File: src/rtl/prng_stream_pkg.sv
// Shared types and the single-step Galois LFSR helper for the PRNG stream buffer.
package prng_stream_pkg;

    typedef enum logic {
        MODE_MANUAL   = 1'b0,
        MODE_AUTOFILL = 1'b1
    } mode_e;

    localparam int         LFSR_MAX_WIDTH    = 32;
    localparam logic [7:0] DEFAULT_LFSR_POLY = 8'hB8;

    typedef logic [LFSR_MAX_WIDTH-1:0] lfsr_word_t;

    typedef struct packed {
        lfsr_word_t state;
        logic       out_bit;
    } lfsr_step_t;

    // Narrower LFSRs ride in the low bits; zero upper bits stay zero because
    // the polynomial is zero-extended as well.
    function automatic lfsr_step_t lfsr_step(input lfsr_word_t state, input lfsr_word_t poly);
        lfsr_step_t r;
        r.out_bit = state[0];
        r.state   = state >> 1;
        if (state[0]) begin
            r.state = r.state ^ poly;
        end
        return r;
    endfunction

endpackage

File: src/rtl/prng_stream_channel.sv
// One PRNG channel: Galois LFSR producing DATA_WIDTH bits per accepted push into
// a first-word-fall-through FIFO with occupancy count and sticky error flags.
module prng_stream_channel
    import prng_stream_pkg::*;
#(
    parameter int                    DATA_WIDTH = 4,
    parameter int                    FIFO_DEPTH = 16,
    parameter int                    LFSR_WIDTH = 8,
    parameter logic [LFSR_WIDTH-1:0] SEED       = LFSR_WIDTH'(1),
    parameter logic [LFSR_WIDTH-1:0] POLY       = LFSR_WIDTH'(DEFAULT_LFSR_POLY),
    localparam int                   PW         = $clog2(FIFO_DEPTH),
    localparam int                   CW         = PW + 1
) (
    input  logic                  clk,
    input  logic                  reset,
    input  mode_e                 mode,
    input  logic                  gen_req,
    input  logic                  pop,
    input  logic                  clear_err,
    output logic [DATA_WIDTH-1:0] data_out,
    output logic                  valid,
    output logic                  full,
    output logic [CW-1:0]         count,
    output logic                  overflow,
    output logic                  underflow
);

    if (SEED == '0) begin : g_bad_seed
        $error("prng_stream_channel: LFSR seed must be nonzero");
    end
    if ((1 << PW) != FIFO_DEPTH || FIFO_DEPTH < 2) begin : g_bad_depth
        $error("prng_stream_channel: FIFO_DEPTH must be a power of two >= 2");
    end
    if (DATA_WIDTH < 1 || DATA_WIDTH > LFSR_WIDTH) begin : g_bad_width
        $error("prng_stream_channel: DATA_WIDTH must be in 1..LFSR_WIDTH");
    end
    if (LFSR_WIDTH > LFSR_MAX_WIDTH) begin : g_bad_lfsr
        $error("prng_stream_channel: LFSR_WIDTH exceeds package maximum");
    end

    logic [LFSR_WIDTH-1:0] lfsr_q;
    logic [LFSR_WIDTH-1:0] lfsr_next;
    logic [DATA_WIDTH-1:0] push_word;
    lfsr_word_t            work;
    lfsr_step_t            step_r;

    logic [DATA_WIDTH-1:0] mem [FIFO_DEPTH];
    logic [PW-1:0]         wr_ptr;
    logic [PW-1:0]         rd_ptr;

    logic push_ok;
    logic pop_ok;
    logic ovf_evt;
    logic unf_evt;

    // DATA_WIDTH LFSR steps unrolled; word bit i is the lsb consumed by step i.
    always_comb begin
        work      = lfsr_word_t'(lfsr_q);
        push_word = '0;
        step_r    = '0;
        for (int i = 0; i < DATA_WIDTH; i++) begin
            step_r       = lfsr_step(work, lfsr_word_t'(POLY));
            push_word[i] = step_r.out_bit;
            work         = step_r.state;
        end
        lfsr_next = work[LFSR_WIDTH-1:0];
    end

    assign valid   = (count != '0);
    assign full    = (count == CW'(FIFO_DEPTH));

    assign push_ok = !full && ((mode == MODE_AUTOFILL) || gen_req);
    assign pop_ok  = pop && valid;
    assign ovf_evt = (mode == MODE_MANUAL) && gen_req && full;
    assign unf_evt = pop && !valid;

    assign data_out = valid ? mem[rd_ptr] : '0;

    always_ff @(posedge clk or posedge reset) begin
        if (reset) begin
            lfsr_q    <= SEED;
            wr_ptr    <= '0;
            rd_ptr    <= '0;
            count     <= '0;
            overflow  <= 1'b0;
            underflow <= 1'b0;
        end else begin
            if (push_ok) begin
                lfsr_q <= lfsr_next;
                wr_ptr <= wr_ptr + PW'(1);
            end
            if (pop_ok) begin
                rd_ptr <= rd_ptr + PW'(1);
            end
            count     <= count + CW'(push_ok) - CW'(pop_ok);
            // A fresh error in the clearing cycle keeps its flag set.
            overflow  <= ovf_evt || (overflow && !clear_err);
            underflow <= unf_evt || (underflow && !clear_err);
        end
    end

    // Storage carries no reset; data_out is blanked while the FIFO is empty.
    always_ff @(posedge clk) begin
        if (push_ok) begin
            mem[wr_ptr] <= push_word;
        end
    end

endmodule

File: src/rtl/prng_stream_buffer.sv
// Multi-channel pseudo-random word source: NUM_CH independent LFSR-fed FIFOs,
// each with manual or auto-fill push mode.
module prng_stream_buffer
    import prng_stream_pkg::*;
#(
    parameter int                    NUM_CH     = 2,
    parameter int                    DATA_WIDTH = 4,
    parameter int                    FIFO_DEPTH = 16,
    parameter int                    LFSR_WIDTH = 8,
    parameter int unsigned           LFSR_SEED  = 1,
    parameter logic [LFSR_WIDTH-1:0] LFSR_POLY  = LFSR_WIDTH'(DEFAULT_LFSR_POLY),
    localparam int                   CW         = $clog2(FIFO_DEPTH) + 1
) (
    input  logic                         clk,
    input  logic                         reset,
    input  logic [NUM_CH-1:0]            mode,
    input  logic [NUM_CH-1:0]            gen_req,
    input  logic [NUM_CH-1:0]            pop,
    input  logic                         clear_err,
    output logic [NUM_CH*DATA_WIDTH-1:0] data_out,
    output logic [NUM_CH-1:0]            valid,
    output logic [NUM_CH-1:0]            full,
    output logic [NUM_CH*CW-1:0]         count,
    output logic [NUM_CH-1:0]            overflow,
    output logic [NUM_CH-1:0]            underflow
);

    if (NUM_CH < 1) begin : g_bad_num_ch
        $error("prng_stream_buffer: NUM_CH must be >= 1");
    end

    for (genvar c = 0; c < NUM_CH; c++) begin : g_ch
        // Each channel starts from its own seed so streams differ from reset.
        localparam logic [LFSR_WIDTH-1:0] SEED_C = LFSR_WIDTH'(LFSR_SEED + c);

        if (SEED_C == '0) begin : g_zero_seed
            $error("prng_stream_buffer: channel seed wraps to zero");
        end

        prng_stream_channel #(
            .DATA_WIDTH (DATA_WIDTH),
            .FIFO_DEPTH (FIFO_DEPTH),
            .LFSR_WIDTH (LFSR_WIDTH),
            .SEED       (SEED_C),
            .POLY       (LFSR_POLY)
        ) u_channel (
            .clk        (clk),
            .reset      (reset),
            .mode       (mode_e'(mode[c])),
            .gen_req    (gen_req[c]),
            .pop        (pop[c]),
            .clear_err  (clear_err),
            .data_out   (data_out[c*DATA_WIDTH +: DATA_WIDTH]),
            .valid      (valid[c]),
            .full       (full[c]),
            .count      (count[c*CW +: CW]),
            .overflow   (overflow[c]),
            .underflow  (underflow[c])
        );
    end

endmodule

File: config.mk
export PLATFORM = ihp-sg13g2
export DESIGN_NAME = prng_stream_buffer
export DESIGN_NICKNAME = d
export VERILOG_FILES = /design/src/rtl/prng_stream_pkg.sv /design/src/rtl/prng_stream_channel.sv /design/src/rtl/prng_stream_buffer.sv
export SDC_FILE = /design/constraint.sdc
export NUM_CORES = 1
export LEC_CHECK = 0
export BUFFER_PORTS_ARGS = -buffer_cell sg13g2_buf_4
export CORE_MARGIN = 20
export CORE_UTILIZATION = 30
export CTS_CLUSTER_DIAMETER = 60
export DETAILED_ROUTE_END_ITERATION = 8
export PLACE_DENSITY = 0.55
export SLEW_MARGIN = 20
export SYNTH_ARGS = -nofsm -noshare
export SYNTH_HDL_FRONTEND = slang
export SYNTH_SLANG_ARGS = --single-unit
export TNS_END_PERCENT = 5
File: constraint.sdc
create_clock -name clk -period 1.6 [get_ports clk]
set_input_delay 0.16 -clock clk [delete_from_list [all_inputs] [get_ports clk]]
set_output_delay 0.16 -clock clk [all_outputs]
set_load 0.01 [all_outputs]
# After elaboration in Yosys (flattened, before gate mapping)
# Memories as Yosys holds them, arrays and structs flattened.
# Index checks and enable logic that the tools add are counted.
# totals
output_inout_bits	26
ram_bits	128
memories	2
ff_bits	46
elab_cells	75
# memory_table
memory	depth	width	read_ports	rd_ports_with_merged_regs	wr	line_no	source
g_ch[0].u_channel.mem	16	4	1	0	1	prng_stream_channel.sv:47	logic [DATA_WIDTH-1:0] mem [FIFO_DEPTH];
g_ch[1].u_channel.mem	16	4	1	0	1	prng_stream_channel.sv:47	
# op_classes
addsub	8
n_eq_ne	2
mux	14
reduce_logical	27
bitwise_logic	10
# ops
op	count
two-way mux 8 bit	8
inverter 4 bit	6
adder 4 x 1 -> 4 bit (second input constant)	4
logical AND 1 bit	14
adder 5 x 1 -> 5 bit	2
== test 5 bit (second input constant)	2
nonzero test 5 bit	2
subtractor 5 x 1 -> 5 bit	2
two-way mux 4 bit	2
inverter 3 -> 4 bit	2
logical OR 1 bit	6
logical NOT 1 bit	5
two-way mux 1 bit	4
inverter 1 bit	2

# Depth between registers and ports, before layout
# Gate-level depths: netlist of the first run.
# depth
depth_word	8
ltp_mapped	8
mapped_depth_nobuf	5

# Cells and area by module
# Synthesis of the first run repeated with hierarchy kept, for this count alone.
# hier_totals
cells_unflattened	630
area_unflattened_um2	15226.4
# modules_own_cells
module	n_inst	area_each_um2	cells_per_inst
prng_stream_channel (g_ch[1].u_channel)	1	7615.0	314
prng_stream_channel (g_ch[0].u_channel)	1	7611.4	316

# Least setup slack after synthesis of the first run
# Ideal clock, no wire load.
# synth_path
path_kind	register -> register
from	register g_ch[0].u_channel.count[2]
to	memory g_ch[0].u_channel.mem[3][2]
t_required_ns	1.478
slack_ns	0.465
setup_time_ns	0.122
period_less_slack_ns	1.135
stages_incl_launch_ff	8
n_path_buf	3
t_arrival_ns	1.012
path_cell_list	dfrbpq_1 buf_8 nor4_2 a21oi_2 buf_4 nand4_1 buf_4 mux2_1
# synth_between
elab_chain_cells	5
# synth_lines
element	line_no	source
start: declaration	prng_stream_channel.sv:23	output logic [CW-1:0] count,
start signal: assignment	prng_stream_channel.sv:95	count <= count + CW'(push_ok) - CW'(pop_ok);
== test 5 bit	prng_stream_channel.sv:70	assign full = (count == CW'(FIFO_DEPTH));
logical NOT 1 bit	prng_stream_channel.sv:72	assign push_ok = !full && ((mode == MODE_AUTOFILL) || gen_req);
logical AND 1 bit	prng_stream_channel.sv:72	
two-way mux 1 bit	prng_stream_channel.sv:104	if (push_ok) begin
two-way mux 1 bit (implied by the code)	prng_stream_channel.sv:105	mem[wr_ptr] <= push_word;
end: declaration	prng_stream_channel.sv:47	
# No other way between the ends.

# Worst setup path after layout of the first run
# layout_path
from	register g_ch[1].u_channel.rd_ptr[1]
to	output data_out[4]
# layout_between
elab_chain_cells	2
# layout_lines
element	line_no	source
start: declaration	prng_stream_channel.sv:49	logic [PW-1:0] rd_ptr;
start signal: assignment	prng_stream_channel.sv:93	rd_ptr <= rd_ptr + PW'(1);
memory read (16 x 4 bit)	--	
two-way mux 4 bit	prng_stream_channel.sv:77	assign data_out = valid ? mem[rd_ptr] : '0;
end: declaration	prng_stream_buffer.sv:20	output logic [NUM_CH*DATA_WIDTH-1:0] data_out,
# No other way between the ends.

==> run summary, run 1 <==
Global route
- **initial antenna violation count** 0
- **GR Overflow Total** 0
- **global-route usage over all layers** 0.0471
- **global-route wire length before repair** 39,500 um
- **pin count of the biggest net entering global routing** 17
- **vias in the first global route** 5,703

Power
- **Int Power** 15.5 mW
- **Seq pwr share** 0.487
- **combinational share of power** 0.296
- **Static Leakage** 2150 nW
- **Final Total Pwr** 20.3 mW
- **power density relative to cell area** 1090 nW/um^2
- **clock power share** 0.218
- **Switching Fraction** 0.239
- **worst ir drop on vdd** 0.0111 V
- **P_sw** 4.86 mW

Floorplanning
- **number of cell rows** 59
- **starting utilization of the core area** 0.308
- **Tapcell Cnt** 0
- **Core Footprint** 50,800 um^2
- **y dimension of the die** 268 um
- **die extent in x** 268 um
- **floorplan die area** 72,000 um^2
- **count of pins on the block boundary** 35

Synth
- **sequential-to-total area share from yosys stat** 0.545
- **list of most frequent post-synthesis cells** 174 x sg13g2_dfrbpq_1, 148 x sg13g2_mux2_1, 47 x sg13g2_buf_1, 39 x sg13g2_xnor2_1, 32 x sg13g2_mux4_1
- **Gate Count Post-Synth** 673
- **number of register bits inferred by synthesis** 174
- **Avg Synthesized Cell Area** 23.2 um^2
- **largest area contributor in the netlist** sg13g2_dfrbpq_1
- **library cell with the highest instance count after synthesis** sg13g2_dfrbpq_1
- **synthesized area** 15,600 um^2
- **ranking of synthesized cells by area** sg13g2_dfrbpq_1 54%, sg13g2_mux2_1 17%, sg13g2_mux4_1 7.8%
- **Most used DFF post-synth** sg13g2_dfrbpq_1
- **fraction of synthesized cell area taken by the top area cell type** 0.545
- **total of warnings raised by yosys** 1
- **distinct cell type count of the synthesized netlist** 36

Setup path
- **launching element type of the critical path** flop
- **Critical Path RT** 1.44 ns
- **origin of the critical flop-to-flop path** g_ch[0].u_channel.count[1]
- **category of the worst setup path capture point** output port
- **CP max FO** 8
- **kind of critical path** reg2out
- **start point of the critical path** g_ch[1].u_channel.rd_ptr[1]
- **arrival time at the worst endpoint** 1.36 ns

Finish
- **Area Growth Syn to Fin** 18.9%
- **final design area excluding fillers** 18,600 um^2
- **Nets** 882
- **number of inserted filler cells in the final layout** 3,107
- **antenna cell count** 0
- **layout cell share with drive strength beyond 1** 0.146

Detailed routing
- **number of search-and-repair iterations in the first detailed-routing pass** 4
- **wire length per cell** 28.4 um
- **number of vias after detailed routing** 5,097
- **Iteration-0 DRC Markers** 172
- **wire length reported by the detailed router** 25,200 um
- **Antenna Nets Post-Route** 0
- **detailed-route DRC error count** 0
- **ratio of routed vias to standard cells** 5.76

Clock tree
- **buffer type at the clock tree root** sg13g2_buf_8
- **number of buffers added by the clock tree synthesis step** 49
- **clock slew at reported path FFs** 0.03 ns
- **# H-tree levels** 5
- **Clock Latency Late Sink** 0.37 ns
- **deepest clock path buffer count** 3
- **number of clock sinks** 174
- **TritonCTS clock tree** done

STA
- **transition time at the pin with the least slew margin** 0.517 ns
- **Final Max Tran Viols** 0
- **Max Clock Skew** 0.00441 ns
- **setup_tns** 0 ns
- **number of max-fanout violations in the final report** 1
- **setup-violating endpoint count in the final report** 0
- **setup ws final** 0.0750 ns
- **maximum clock frequency** 656 MHz
- **WHS** 0.0267 ns
- **Period minus WS final** 1.52 ns
- **Worst slew margin** 0.794
- **number of hold violations in the final report** 0
- **RSZ-0062 raised after global routing** yes
- **share of the clock period used by the worst path after layout** 0.953

Worst hold path
- **class of the tightest hold or removal check** in2reg
- **startpoint of the tightest hold check path** mode[1]

Run status
- **violations in the final reports** max-fanout violations
- **status** complete, but fails checks

Place
- **Post-DP Area** 16,800 um^2
- **final HPWL from detailed placement** 18,400 um
- **minimum setup slack after placement** 0.133 ns
- **Routability Congestion** 0.479
- **IO buf count** 34

Flow run
- **# Max-Cap Violations** 0

-- flip-flops by register name (all words and copies together) (netlist names) --
| name | cells |
|---|---|
| g_ch.u_channel.underflow | 2 |
| g_ch.u_channel.wr_ptr | 8 |
| g_ch.u_channel.count | 10 |
| g_ch.u_channel.lfsr_q | 16 |
| g_ch.u_channel.mem | 128 |
| g_ch.u_channel.rd_ptr | 8 |
| g_ch.u_channel.overflow | 2 |
-- cell families (layout without fill, tap and decap cells) --
family | Yosys count | count (layout) | share of synthesized area
xor+xnor | 47 | 47 | 0.0436
mux | 180 | 180 | 0.250
flops | 174 | 174 | 0.545
compound gates | 46 | 46 | 0.0305
simple gates | 124 | 124 | 0.0750
other cells | 1 | 128 | 0.000464
buf+inv | 101 | 186 | 0.0560
-- power by group through the flow --
stage          Clock [mW]  Sequential, mW  Combinational, mW
4_1_cts              4.49            9.94               6.06
5_1_grt              4.69            10.1               6.58
2_1_floorplan           0            9.41               4.89
3_3_place_gp            0            9.96               5.94
6_report             4.43            9.90               6.01
3_5_place_dp            0            9.99               5.95
-- layout make-up --
class,instances,area [um^2],area share
Multi-Input combinational cell,397,6250,0.336
Clock buffer,49,1500,0.0809
Timing Repair Buffer,107,1220,0.0654
Clock inverter,14,76.2,0.00410
Sequential cell,174,8530,0.459
Inverter,16,92.5,0.00498
Tie cell,128,929,0.0500
-- repair_timing --
item,in CTS,in global routing
pin swaps,1,2
gates resized for setup,9,9
setup buffers,2,1
endpoints found under the hold margin,6,0
hold buffers,5,0
setup endpoints to repair,9,28
-- per-stage QoR --
step / std cells / utilization
finish: 885 / 0.366
global route: 885 / 0.366
CTS: 884 / 0.364
detailed placement: 814 / 0.331
global placement: 814 / 0.331
floorplan: 800 / -
-- layer usage --
layer   global-route usage  wire, um
Metal2               0.107     12700
Metal3              0.0840     12400
Metal4                   0        10
Metal5                   0         0
-- layout by cell type (no fill, tap or decap), types with 12 or more instances in the layout --
master             n
sg13g2_a21oi_1    18
sg13g2_buf_1      51
sg13g2_buf_16     17
sg13g2_buf_4      38
sg13g2_buf_8      37
sg13g2_dfrbpq_1  169
sg13g2_inv_1      29
sg13g2_mux2_1    148
sg13g2_mux4_1     32
sg13g2_nand2_1    17
sg13g2_nand2_2    12
sg13g2_nand3_1    22
sg13g2_nor2_1     13
sg13g2_o21ai_1    13
sg13g2_tiehi     128
sg13g2_xnor2_1    39
-- critical path: stages (launching register included) --
cell	delay [ns]
sg13g2_dfrbpq_2	0.20
sg13g2_buf_16	0.09
sg13g2_mux4_1	0.19
sg13g2_nor2b_1	0.09
sg13g2_a21oi_1	0.06
sg13g2_a221oi_1	0.20
sg13g2_buf_4	0.16
-- final timing paths --
kind,to,slack [ns],cells after the start
max,data_out[4],0.08,6
min,g_ch[1].u_channel.overflow,0.03,3
max reg2reg,g_ch[0].u_channel.mem[10][2],0.11,5
min reg2reg,g_ch[0].u_channel.rd_ptr[3],0.27,1
max in group asynchronous,g_ch[1].u_channel.lfsr_q[4],1.00,4
min in group asynchronous,g_ch[0].u_channel.rd_ptr[2],0.17,2
Power figures use the tool's default switching activity.
==> run 2, diff against run 1 <==
--- a/config.mk
+++ b/config.mk
@@ -12,3 +12,3 @@
 export DETAILED_ROUTE_END_ITERATION = 8
-export PLACE_DENSITY = 0.55
+export PLACE_DENSITY = 0.57
 export SLEW_MARGIN = 20
@@ -16,2 +16,3 @@
 export SYNTH_HDL_FRONTEND = slang
+export SYNTH_HIERARCHICAL = 1
 export SYNTH_SLANG_ARGS = --single-unit
==> constraint.sdc (replaced) <==
create_clock -name clk -period 1.4 [get_ports clk]
set_input_delay 0.14 -clock clk [delete_from_list [all_inputs] [get_ports clk]]
set_output_delay 0.14 -clock clk [all_outputs]
set_load 0.05 [all_outputs]
==> run 2 against run 1 <==
Against the previous run:
- the run ends with max-fanout violations, negative setup slack unresolved
- worst setup slack got worse by 0.24 ns
- synthesized cell count down 6.4%
- wire length grew 3.9%
- register-to-register slack worse by 0.21 ns
- combinational power grew 36%
- sequential share of layout area fell by 0.83 points
- non-clock buffer count increased by 27
- clock skew up 0.0019 ns
- critical endpoint is now data_out[2]
- largest power group unchanged
==> run summary, run 2 <==
Global route
- **global-route wire length before repair** 40,500 um, +2.5%
- **pin count of the biggest net entering global routing** 17, unchanged
- **vias in the first global route** 5,803, +1.8%
- **initial antenna violation count** 0, unchanged
- **global-route usage over all layers** 0.0508, +0.00361
- **GR Overflow Total** 0, unchanged

Floorplanning
- **Tapcell Cnt** 0, unchanged
- **starting utilization of the core area** 0.309, +0.000817
- **floorplan die area** 70,400 um^2, -2.3%
- **y dimension of the die** 265 um, -1.1%
- **die extent in x** 265 um, -1.1%
- **Core Footprint** 49,400 um^2, -2.9%
- **number of cell rows** 58, -1.7%
- **count of pins on the block boundary** 35, unchanged

Worst hold path
- **Hold Crit Depth** 4, +1
- **end point of the most critical hold path** g_ch[1].u_channel/overflow
- **class of the tightest hold or removal check** in2reg
- **startpoint of the tightest hold check path** mode[1]

Setup path
- **setup slack of the most critical reg-to-reg path** -0.10 ns, -0.21 ns
- **Critical Path RT** 1.26 ns, -0.18 ns
- **arrival time at the worst endpoint** 1.43 ns, +0.07 ns
- **reg-to-reg critical path endpoint** g_ch[1].u_channel/mem[4][2]
- **category of the worst setup path capture point** output port
- **origin of the critical flop-to-flop path** g_ch[1].u_channel/count[3]
- **launching element type of the critical path** flop
- **kind of critical path** reg2out
- **r2r worst-path depth** 6, +1
- **CP max FO** 4, -4

Detailed routing
- **number of search-and-repair iterations in the first detailed-routing pass** 4, unchanged
- **number of vias after detailed routing** 5,253, +3.1%
- **Antenna Nets Post-Route** 0, unchanged
- **post-route Metal2 wirelength** 14,100 um, +10%
- **detailed-routed wire length on Metal4** 234 um, +2200%
- **wire length per cell** 28.6 um, +0.46%
- **Metal3 wire length** 11,800 um, -4.7%
- **wire length reported by the detailed router** 26,100 um, +3.9%
- **Iteration-0 DRC Markers** 195, +13%
- **ratio of routed vias to standard cells** 5.74, -0.32%
- **detailed-route DRC error count** 0, unchanged

STA
- **WHS** 0.0557 ns, +0.0290 ns
- **share of the clock period used by the worst path after layout** 1.12
- **transition time at the pin with the least slew margin** 0.655 ns, +0.138 ns
- **setup-violating endpoint count in the final report** 29, +29
- **RSZ-0062 raised after global routing** yes
- **number of max-fanout violations in the final report** 1, unchanged
- **maximum clock frequency** 638 MHz
- **Final Max Tran Viols** 0, unchanged
- **number of hold violations in the final report** 0, unchanged
- **Period minus WS final** 1.57 ns
- **Worst slew margin** 0.739, -0.0552
- **setup ws final** -0.167 ns, -0.242 ns
- **Max Clock Skew** 0.00627 ns, +0.00186 ns

Synth
- **synthesized area** 15,200 um^2, -2.7%
- **list of most frequent post-synthesis cells** 174 x sg13g2_dfrbpq_1, 146 x sg13g2_mux2_1, 43 x sg13g2_xnor2_1, 32 x sg13g2_mux4_1, 30 x sg13g2_buf_1
- **number of register bits inferred by synthesis** 174, unchanged
- **Avg Synthesized Cell Area** 24.2 um^2, +4.0%
- **largest area contributor in the netlist** sg13g2_dfrbpq_1
- **Gate Count Post-Synth** 630, -6.4%
- **sequential-to-total area share from yosys stat** 0.560, +0.0150
- **Most used DFF post-synth** sg13g2_dfrbpq_1
- **ranking of synthesized cells by area** sg13g2_dfrbpq_1 56%, sg13g2_mux2_1 17%, sg13g2_mux4_1 8.0%
- **library cell with the highest instance count after synthesis** sg13g2_dfrbpq_1
- **total of warnings raised by yosys** 5, +4
- **distinct cell type count of the synthesized netlist** 30, -17%
- **fraction of synthesized cell area taken by the top area cell type** 0.560, +0.0150

Finish
- **most common cell after layout, fill and taps aside** sg13g2_dfrbpq_1
- **final design area excluding fillers** 19,000 um^2, +1.9%
- **Nets** 912, +3.4%
- **number of inserted filler cells in the final layout** 2,996, -3.6%
- **Area Growth Syn to Fin** 24.5%
- **most frequent cells in the layout** 165 x sg13g2_dfrbpq_1, 146 x sg13g2_mux2_1, 128 x sg13g2_tiehi
- **Largest Register** g_ch.u_channel/mem
- **antenna cell count** 0, unchanged
- **layout cell share with drive strength beyond 1** 0.174, +0.0280
- **top flop regs** g_ch.u_channel/mem x128, g_ch.u_channel/lfsr_q x16, g_ch.u_channel/count x10
- **utilization after layout** 0.384, +0.0183
- **Largest register FFs** 128, unchanged

Clock tree
- **# H-tree levels** 5, unchanged
- **buffer type at the clock tree root** sg13g2_buf_8
- **TritonCTS clock tree** done
- **Clock Latency Late Sink** 0.37 ns, about the same
- **deepest clock path buffer count** 3, unchanged
- **number of clock sinks** 174, unchanged
- **clock slew at reported path FFs** 0.03 ns, about the same
- **number of buffers added by the clock tree synthesis step** 49, unchanged

Flow run
- **# Max-Cap Violations** 0, unchanged

Power
- **power density relative to cell area** 1300 nW/um^2, +18%
- **worst ir drop on vdd** 0.0298 V, +170%
- **Static Leakage** 2030 nW, -5.3%

Place
- **minimum setup slack after placement** 0.00199 ns, -0.131 ns
- **Routability Congestion** 0.474, -1.0%
- **final HPWL from detailed placement** 19,600 um, +6.8%
- **Post-DP Area** 17,100 um^2, +1.6%
- **IO buf count** 34, unchanged

Run status
- **status** complete, but fails checks
- **violations in the final reports** max-fanout violations, negative setup slack

==> run 2: cell count changes after synthesis, moves of 4 or more <==
cell	delta
sg13g2_inv_1	+5
sg13g2_nand2_2	+12
sg13g2_buf_1	-17
sg13g2_xnor2_1	+4
sg13g2_buf_4	-10
sg13g2_nand3_1	-16
sg13g2_buf_2	-19
sg13g2_and2_1	+4
sg13g2_nor3_1	-4
==> run 2: power breakdown <==
part           total [mW]  switching, mW  internal, mW
logic                8.18           3.72          4.46
clock network        5.06           1.64          3.42
registers            11.3           1.12          10.2
total                24.6           6.47          18.1
==> run 2: layout make-up <==
cell class	instances	area, um^2	share of cell area
clock buffer	49	1500	0.0794
clock inverter	14	76.2	0.00402
inverter	20	111	0.00584
multi-input combinational	396	6310	0.333
sequential	174	8540	0.451
tie	128	929	0.0490
timing repair buffer	134	1490	0.0785
==> run 2: worst max-delay path by stage <==
| stage | startpoint | end | slack (ns) | cells after the start |
|---|---|---|---|---|
| 2_1_floorplan | g_ch[1].u_channel/rd_ptr[2] | data_out[6] | -0.01 | 5 |
| 3_3_place_gp | gen_req[1] | g_ch[1].u_channel/mem[4][1] | 0.04 | 5 |
| 3_5_place_dp | gen_req[1] | g_ch[1].u_channel/mem[4][2] | 0.002 | 5 |
| 4_1_cts | g_ch[0].u_channel/rd_ptr[0] | data_out[2] | -0.24 | 6 |
| 5_1_grt | g_ch[0].u_channel/rd_ptr[0] | data_out[2] | -0.30 | 6 |
| 6_report | g_ch[0].u_channel/rd_ptr[0] | data_out[2] | -0.17 | 6 |
==> run 2: timing repair <==
action | 4_1_cts | 5_1_grt
resized for setup | 29 | 11
endpoints found under the setup margin | 15 | 60
hold buffers | 5 | 0
endpoints found under the hold margin | 4 | 0
setup buffers | 4 | 1
pin swaps | 7 | 9
==> run 2: worst max-delay path, cell delays in order (launching register included) <==
cell and delay [ns]:
sg13g2_dfrbpq_2 0.20, sg13g2_buf_8 0.09, sg13g2_mux4_1 0.19, sg13g2_nor2b_2 0.11, sg13g2_a21oi_2 0.04, sg13g2_a221oi_1 0.23, sg13g2_buf_4 0.20
==> run 2: cells by family (layout without fill, tap and decap cells) <==
group,Yosys count,after routing,share of synthesized area
AO/OA/AOI/OAI,50,50,0.0353
XOR/XNOR,48,48,0.0458
buffers and inverters,58,217,0.0281
flip-flops,174,174,0.560
multiplexers,180,180,0.257
other,2,128,0.000953
AND/OR/NAND/NOR,118,118,0.0734
==> run 2: metrics by stage <==
stage / setup TNS [ns] / power, mW / std cells
2_1_floorplan: -0.0718 / 16.9 / 756
3_3_place_gp: 0 / 19.3 / 842
3_5_place_dp: 0 / 19.3 / 842
4_1_cts: -3.45 / 24.7 / 914
5_1_grt: -6.58 / 25.8 / 915
6_report: -2.35 / 24.6 / 915
==> run 2: routing by layer <==
layer	up-vias	global-route usage	share of wire
Metal4	0	0	0.0090
Metal1	2864	-	-
Metal3	37	0.0845	0.45
Metal2	2352	0.122	0.54
Metal5	-	0	0
==> run 3, diff against run 2 <==
- CORE_UTILIZATION: 30 -> 55
- PLACE_DENSITY: 0.57 -> 0.88
- SKIP_CTS_REPAIR_TIMING: default -> 1
==> run 3 against run 2 <==
Against the previous run:
- the run still ends with max-fanout violations, negative setup slack unresolved
- hold slack better by 0.0050 ns
- clock-buffer cell count stayed put
- flip-flop and latch count stayed put
- non-clock buffer count is 5 lower
- critical path depth stayed put
- combinational power is 0.5% lower
- final cell count is 0.55% lower
==> run summary, run 3 (synthesis gave the netlist of run 2 again) <==
Setup path
- **r2r worst-path depth** 6, unchanged
- **arrival time at the worst endpoint** 1.43 ns, about the same
- **setup slack of the most critical reg-to-reg path** -0.07 ns, +0.03 ns
- **launching element type of the critical path** flop
- **kind of critical path** reg2out
- **origin of the critical flop-to-flop path** g_ch[1].u_channel/count[0]
- **category of the worst setup path capture point** output port
- **CP max FO** 7, +3
- **reg-to-reg critical path endpoint** g_ch[1].u_channel/mem[15][1]
- **Critical Path RT** 1.26 ns, about the same

Global route
- **GR Overflow Total** 0, unchanged
- **global-route wire length before repair** 41,000 um, +1.2%
- **pin count of the biggest net entering global routing** 17, unchanged
- **vias in the first global route** 5,739, -1.1%
- **initial antenna violation count** 0, unchanged
- **global-route usage over all layers** 0.0845, +0.0337

STA
- **number of hold violations in the final report** 0, unchanged
- **number of max-fanout violations in the final report** 1, unchanged
- **maximum clock frequency** 638 MHz, about the same
- **RSZ-0062 raised after global routing** yes
- **transition time at the pin with the least slew margin** 0.499 ns, -0.156 ns
- **Period minus WS final** 1.57 ns, -0.00101 ns
- **Worst slew margin** 0.801, +0.0623
- **setup ws final** -0.166 ns, +0.00101 ns
- **setup-violating endpoint count in the final report** 17, -41%
- **Final Max Tran Viols** 0, unchanged
- **share of the clock period used by the worst path after layout** 1.12, about the same
- **Max Clock Skew** 0.00920 ns, +0.00293 ns

Power
- **Static Leakage** 675 nW, -67%
- **worst ir drop on vdd** 0.0196 V, -34%
- **power density relative to cell area** 1300 nW/um^2, +0.62%

Finish
- **top flop regs** g_ch.u_channel/mem x128, g_ch.u_channel/lfsr_q x16, g_ch.u_channel/count x10
- **layout cell share with drive strength beyond 1** 0.178, +0.00425
- **most frequent cells in the layout** 165 x sg13g2_dfrbpq_1, 145 x sg13g2_mux2_1, 128 x sg13g2_tiehi
- **Nets** 907, -0.55%
- **Area Growth Syn to Fin** 24.3%
- **Largest Register** g_ch.u_channel/mem
- **antenna cell count** 0, unchanged
- **most common cell after layout, fill and taps aside** sg13g2_dfrbpq_1
- **utilization after layout** 0.701, +0.317
- **Largest register FFs** 128, unchanged
- **number of inserted filler cells in the final layout** 1,048, -65%

Clock tree
- **number of clock sinks** 174, unchanged
- **TritonCTS clock tree** done
- **buffer type at the clock tree root** sg13g2_buf_8
- **Clock Latency Late Sink** 0.37 ns, about the same
- **# H-tree levels** 5, unchanged
- **deepest clock path buffer count** 3, unchanged
- **clock slew at reported path FFs** 0.03 ns, about the same
- **number of buffers added by the clock tree synthesis step** 49, unchanged

Floorplanning
- **y dimension of the die** 206 um, -22%
- **starting utilization of the core area** 0.564, +0.256
- **number of cell rows** 43, -26%
- **Tapcell Cnt** 0, unchanged
- **die extent in x** 206 um, -22%
- **floorplan die area** 42,600 um^2, -39%
- **count of pins on the block boundary** 35, unchanged
- **Core Footprint** 27,000 um^2, -45%

Detailed routing
- **detailed-routed wire length on Metal4** 923 um, +290%
- **number of search-and-repair iterations in the first detailed-routing pass** 4, unchanged
- **wire length reported by the detailed router** 26,900 um, +2.9%
- **wire length per cell** 29.6 um, +3.5%
- **detailed-route DRC error count** 0, unchanged
- **number of vias after detailed routing** 5,625, +7.1%
- **Antenna Nets Post-Route** 0, unchanged
- **post-route Metal2 wirelength** 15,800 um, +12%
- **Metal3 wire length** 10,200 um, -14%
- **ratio of routed vias to standard cells** 6.18, +7.7%
- **Iteration-0 DRC Markers** 334, +71%

Place
- **final HPWL from detailed placement** 19,300 um, -1.8%
- **minimum setup slack after placement** 0.0870 ns, +0.0850 ns
- **Routability Congestion** 0.482, +1.5%
- **IO buf count** 34, unchanged

Run status
- **status** complete, but fails checks
- **violations in the final reports** max-fanout violations, negative setup slack

Worst hold path
- **class of the tightest hold or removal check** in2async

Flow run
- **# Max-Cap Violations** 0, unchanged

==> run 3: how the worst max path moves through the flow <==
stage | from | end | slack, ns
floorplan | g_ch[1].u_channel/rd_ptr[2] | data_out[6] | -0.01
global placement | g_ch[1].u_channel/rd_ptr[0] | data_out[6] | 0.13
detailed placement | g_ch[1].u_channel/count[2] | g_ch[1].u_channel/mem[15][2] | 0.09
CTS | g_ch[1].u_channel/rd_ptr[0] | data_out[6] | -0.29
global route | g_ch[1].u_channel/rd_ptr[0] | data_out[6] | -0.25
finish | g_ch[1].u_channel/rd_ptr[0] | data_out[6] | -0.17
==> run 3: final cells by class <==
cell class,count,area (um^2),share of cell area
clock inverter,14,76.2,0.00403
timing repair buffer,129,1440,0.0762
multi-input combinational,396,6320,0.334
inverter,20,116,0.00613
tie,128,929,0.0491
clock buffer,49,1500,0.0795
sequential,174,8540,0.451
==> run 3: worst max-delay path, cell delays in order (launching register included) <==
cell,delay [ns]
sg13g2_dfrbpq_2,0.23
sg13g2_buf_8,0.10
sg13g2_mux4_1,0.19
sg13g2_nor2b_2,0.11
sg13g2_a21oi_2,0.03
sg13g2_a221oi_1,0.19
sg13g2_buf_4,0.19
==> run 3: per-layer routing <==
metal	track usage	share of wire
Metal5	0	0.00097
Metal2	0.234	0.59
Metal4	0.00200	0.034
Metal3	0.116	0.38
==> run 3: power breakdown <==
group          internal (mW)  total (mW)  switching [mW]
Clock                   3.42        5.04            1.63
Sequential              10.2        11.5            1.28
Combinational           4.42        8.14            3.72
==> run 3: per-stage QoR <==
| step | hold WS [ns] | std cells | instance area, um^2 | setup TNS [ns] | total power, mW |
|---|---|---|---|---|---|
| floorplan | 0.221 | 756 | 16200 | -0.0718 | 16.9 |
| detailed placement | 0.280 | 828 | 17000 | 0 | 19.2 |
| global placement | 0.269 | 828 | 17000 | 0 | 18.8 |
| global route | 0.0574 | 910 | 18900 | -3.47 | 25.7 |
| CTS | -0.0782 | 891 | 18600 | -2.60 | 24.3 |
| finish | 0.0607 | 910 | 18900 | -1.38 | 24.7 |
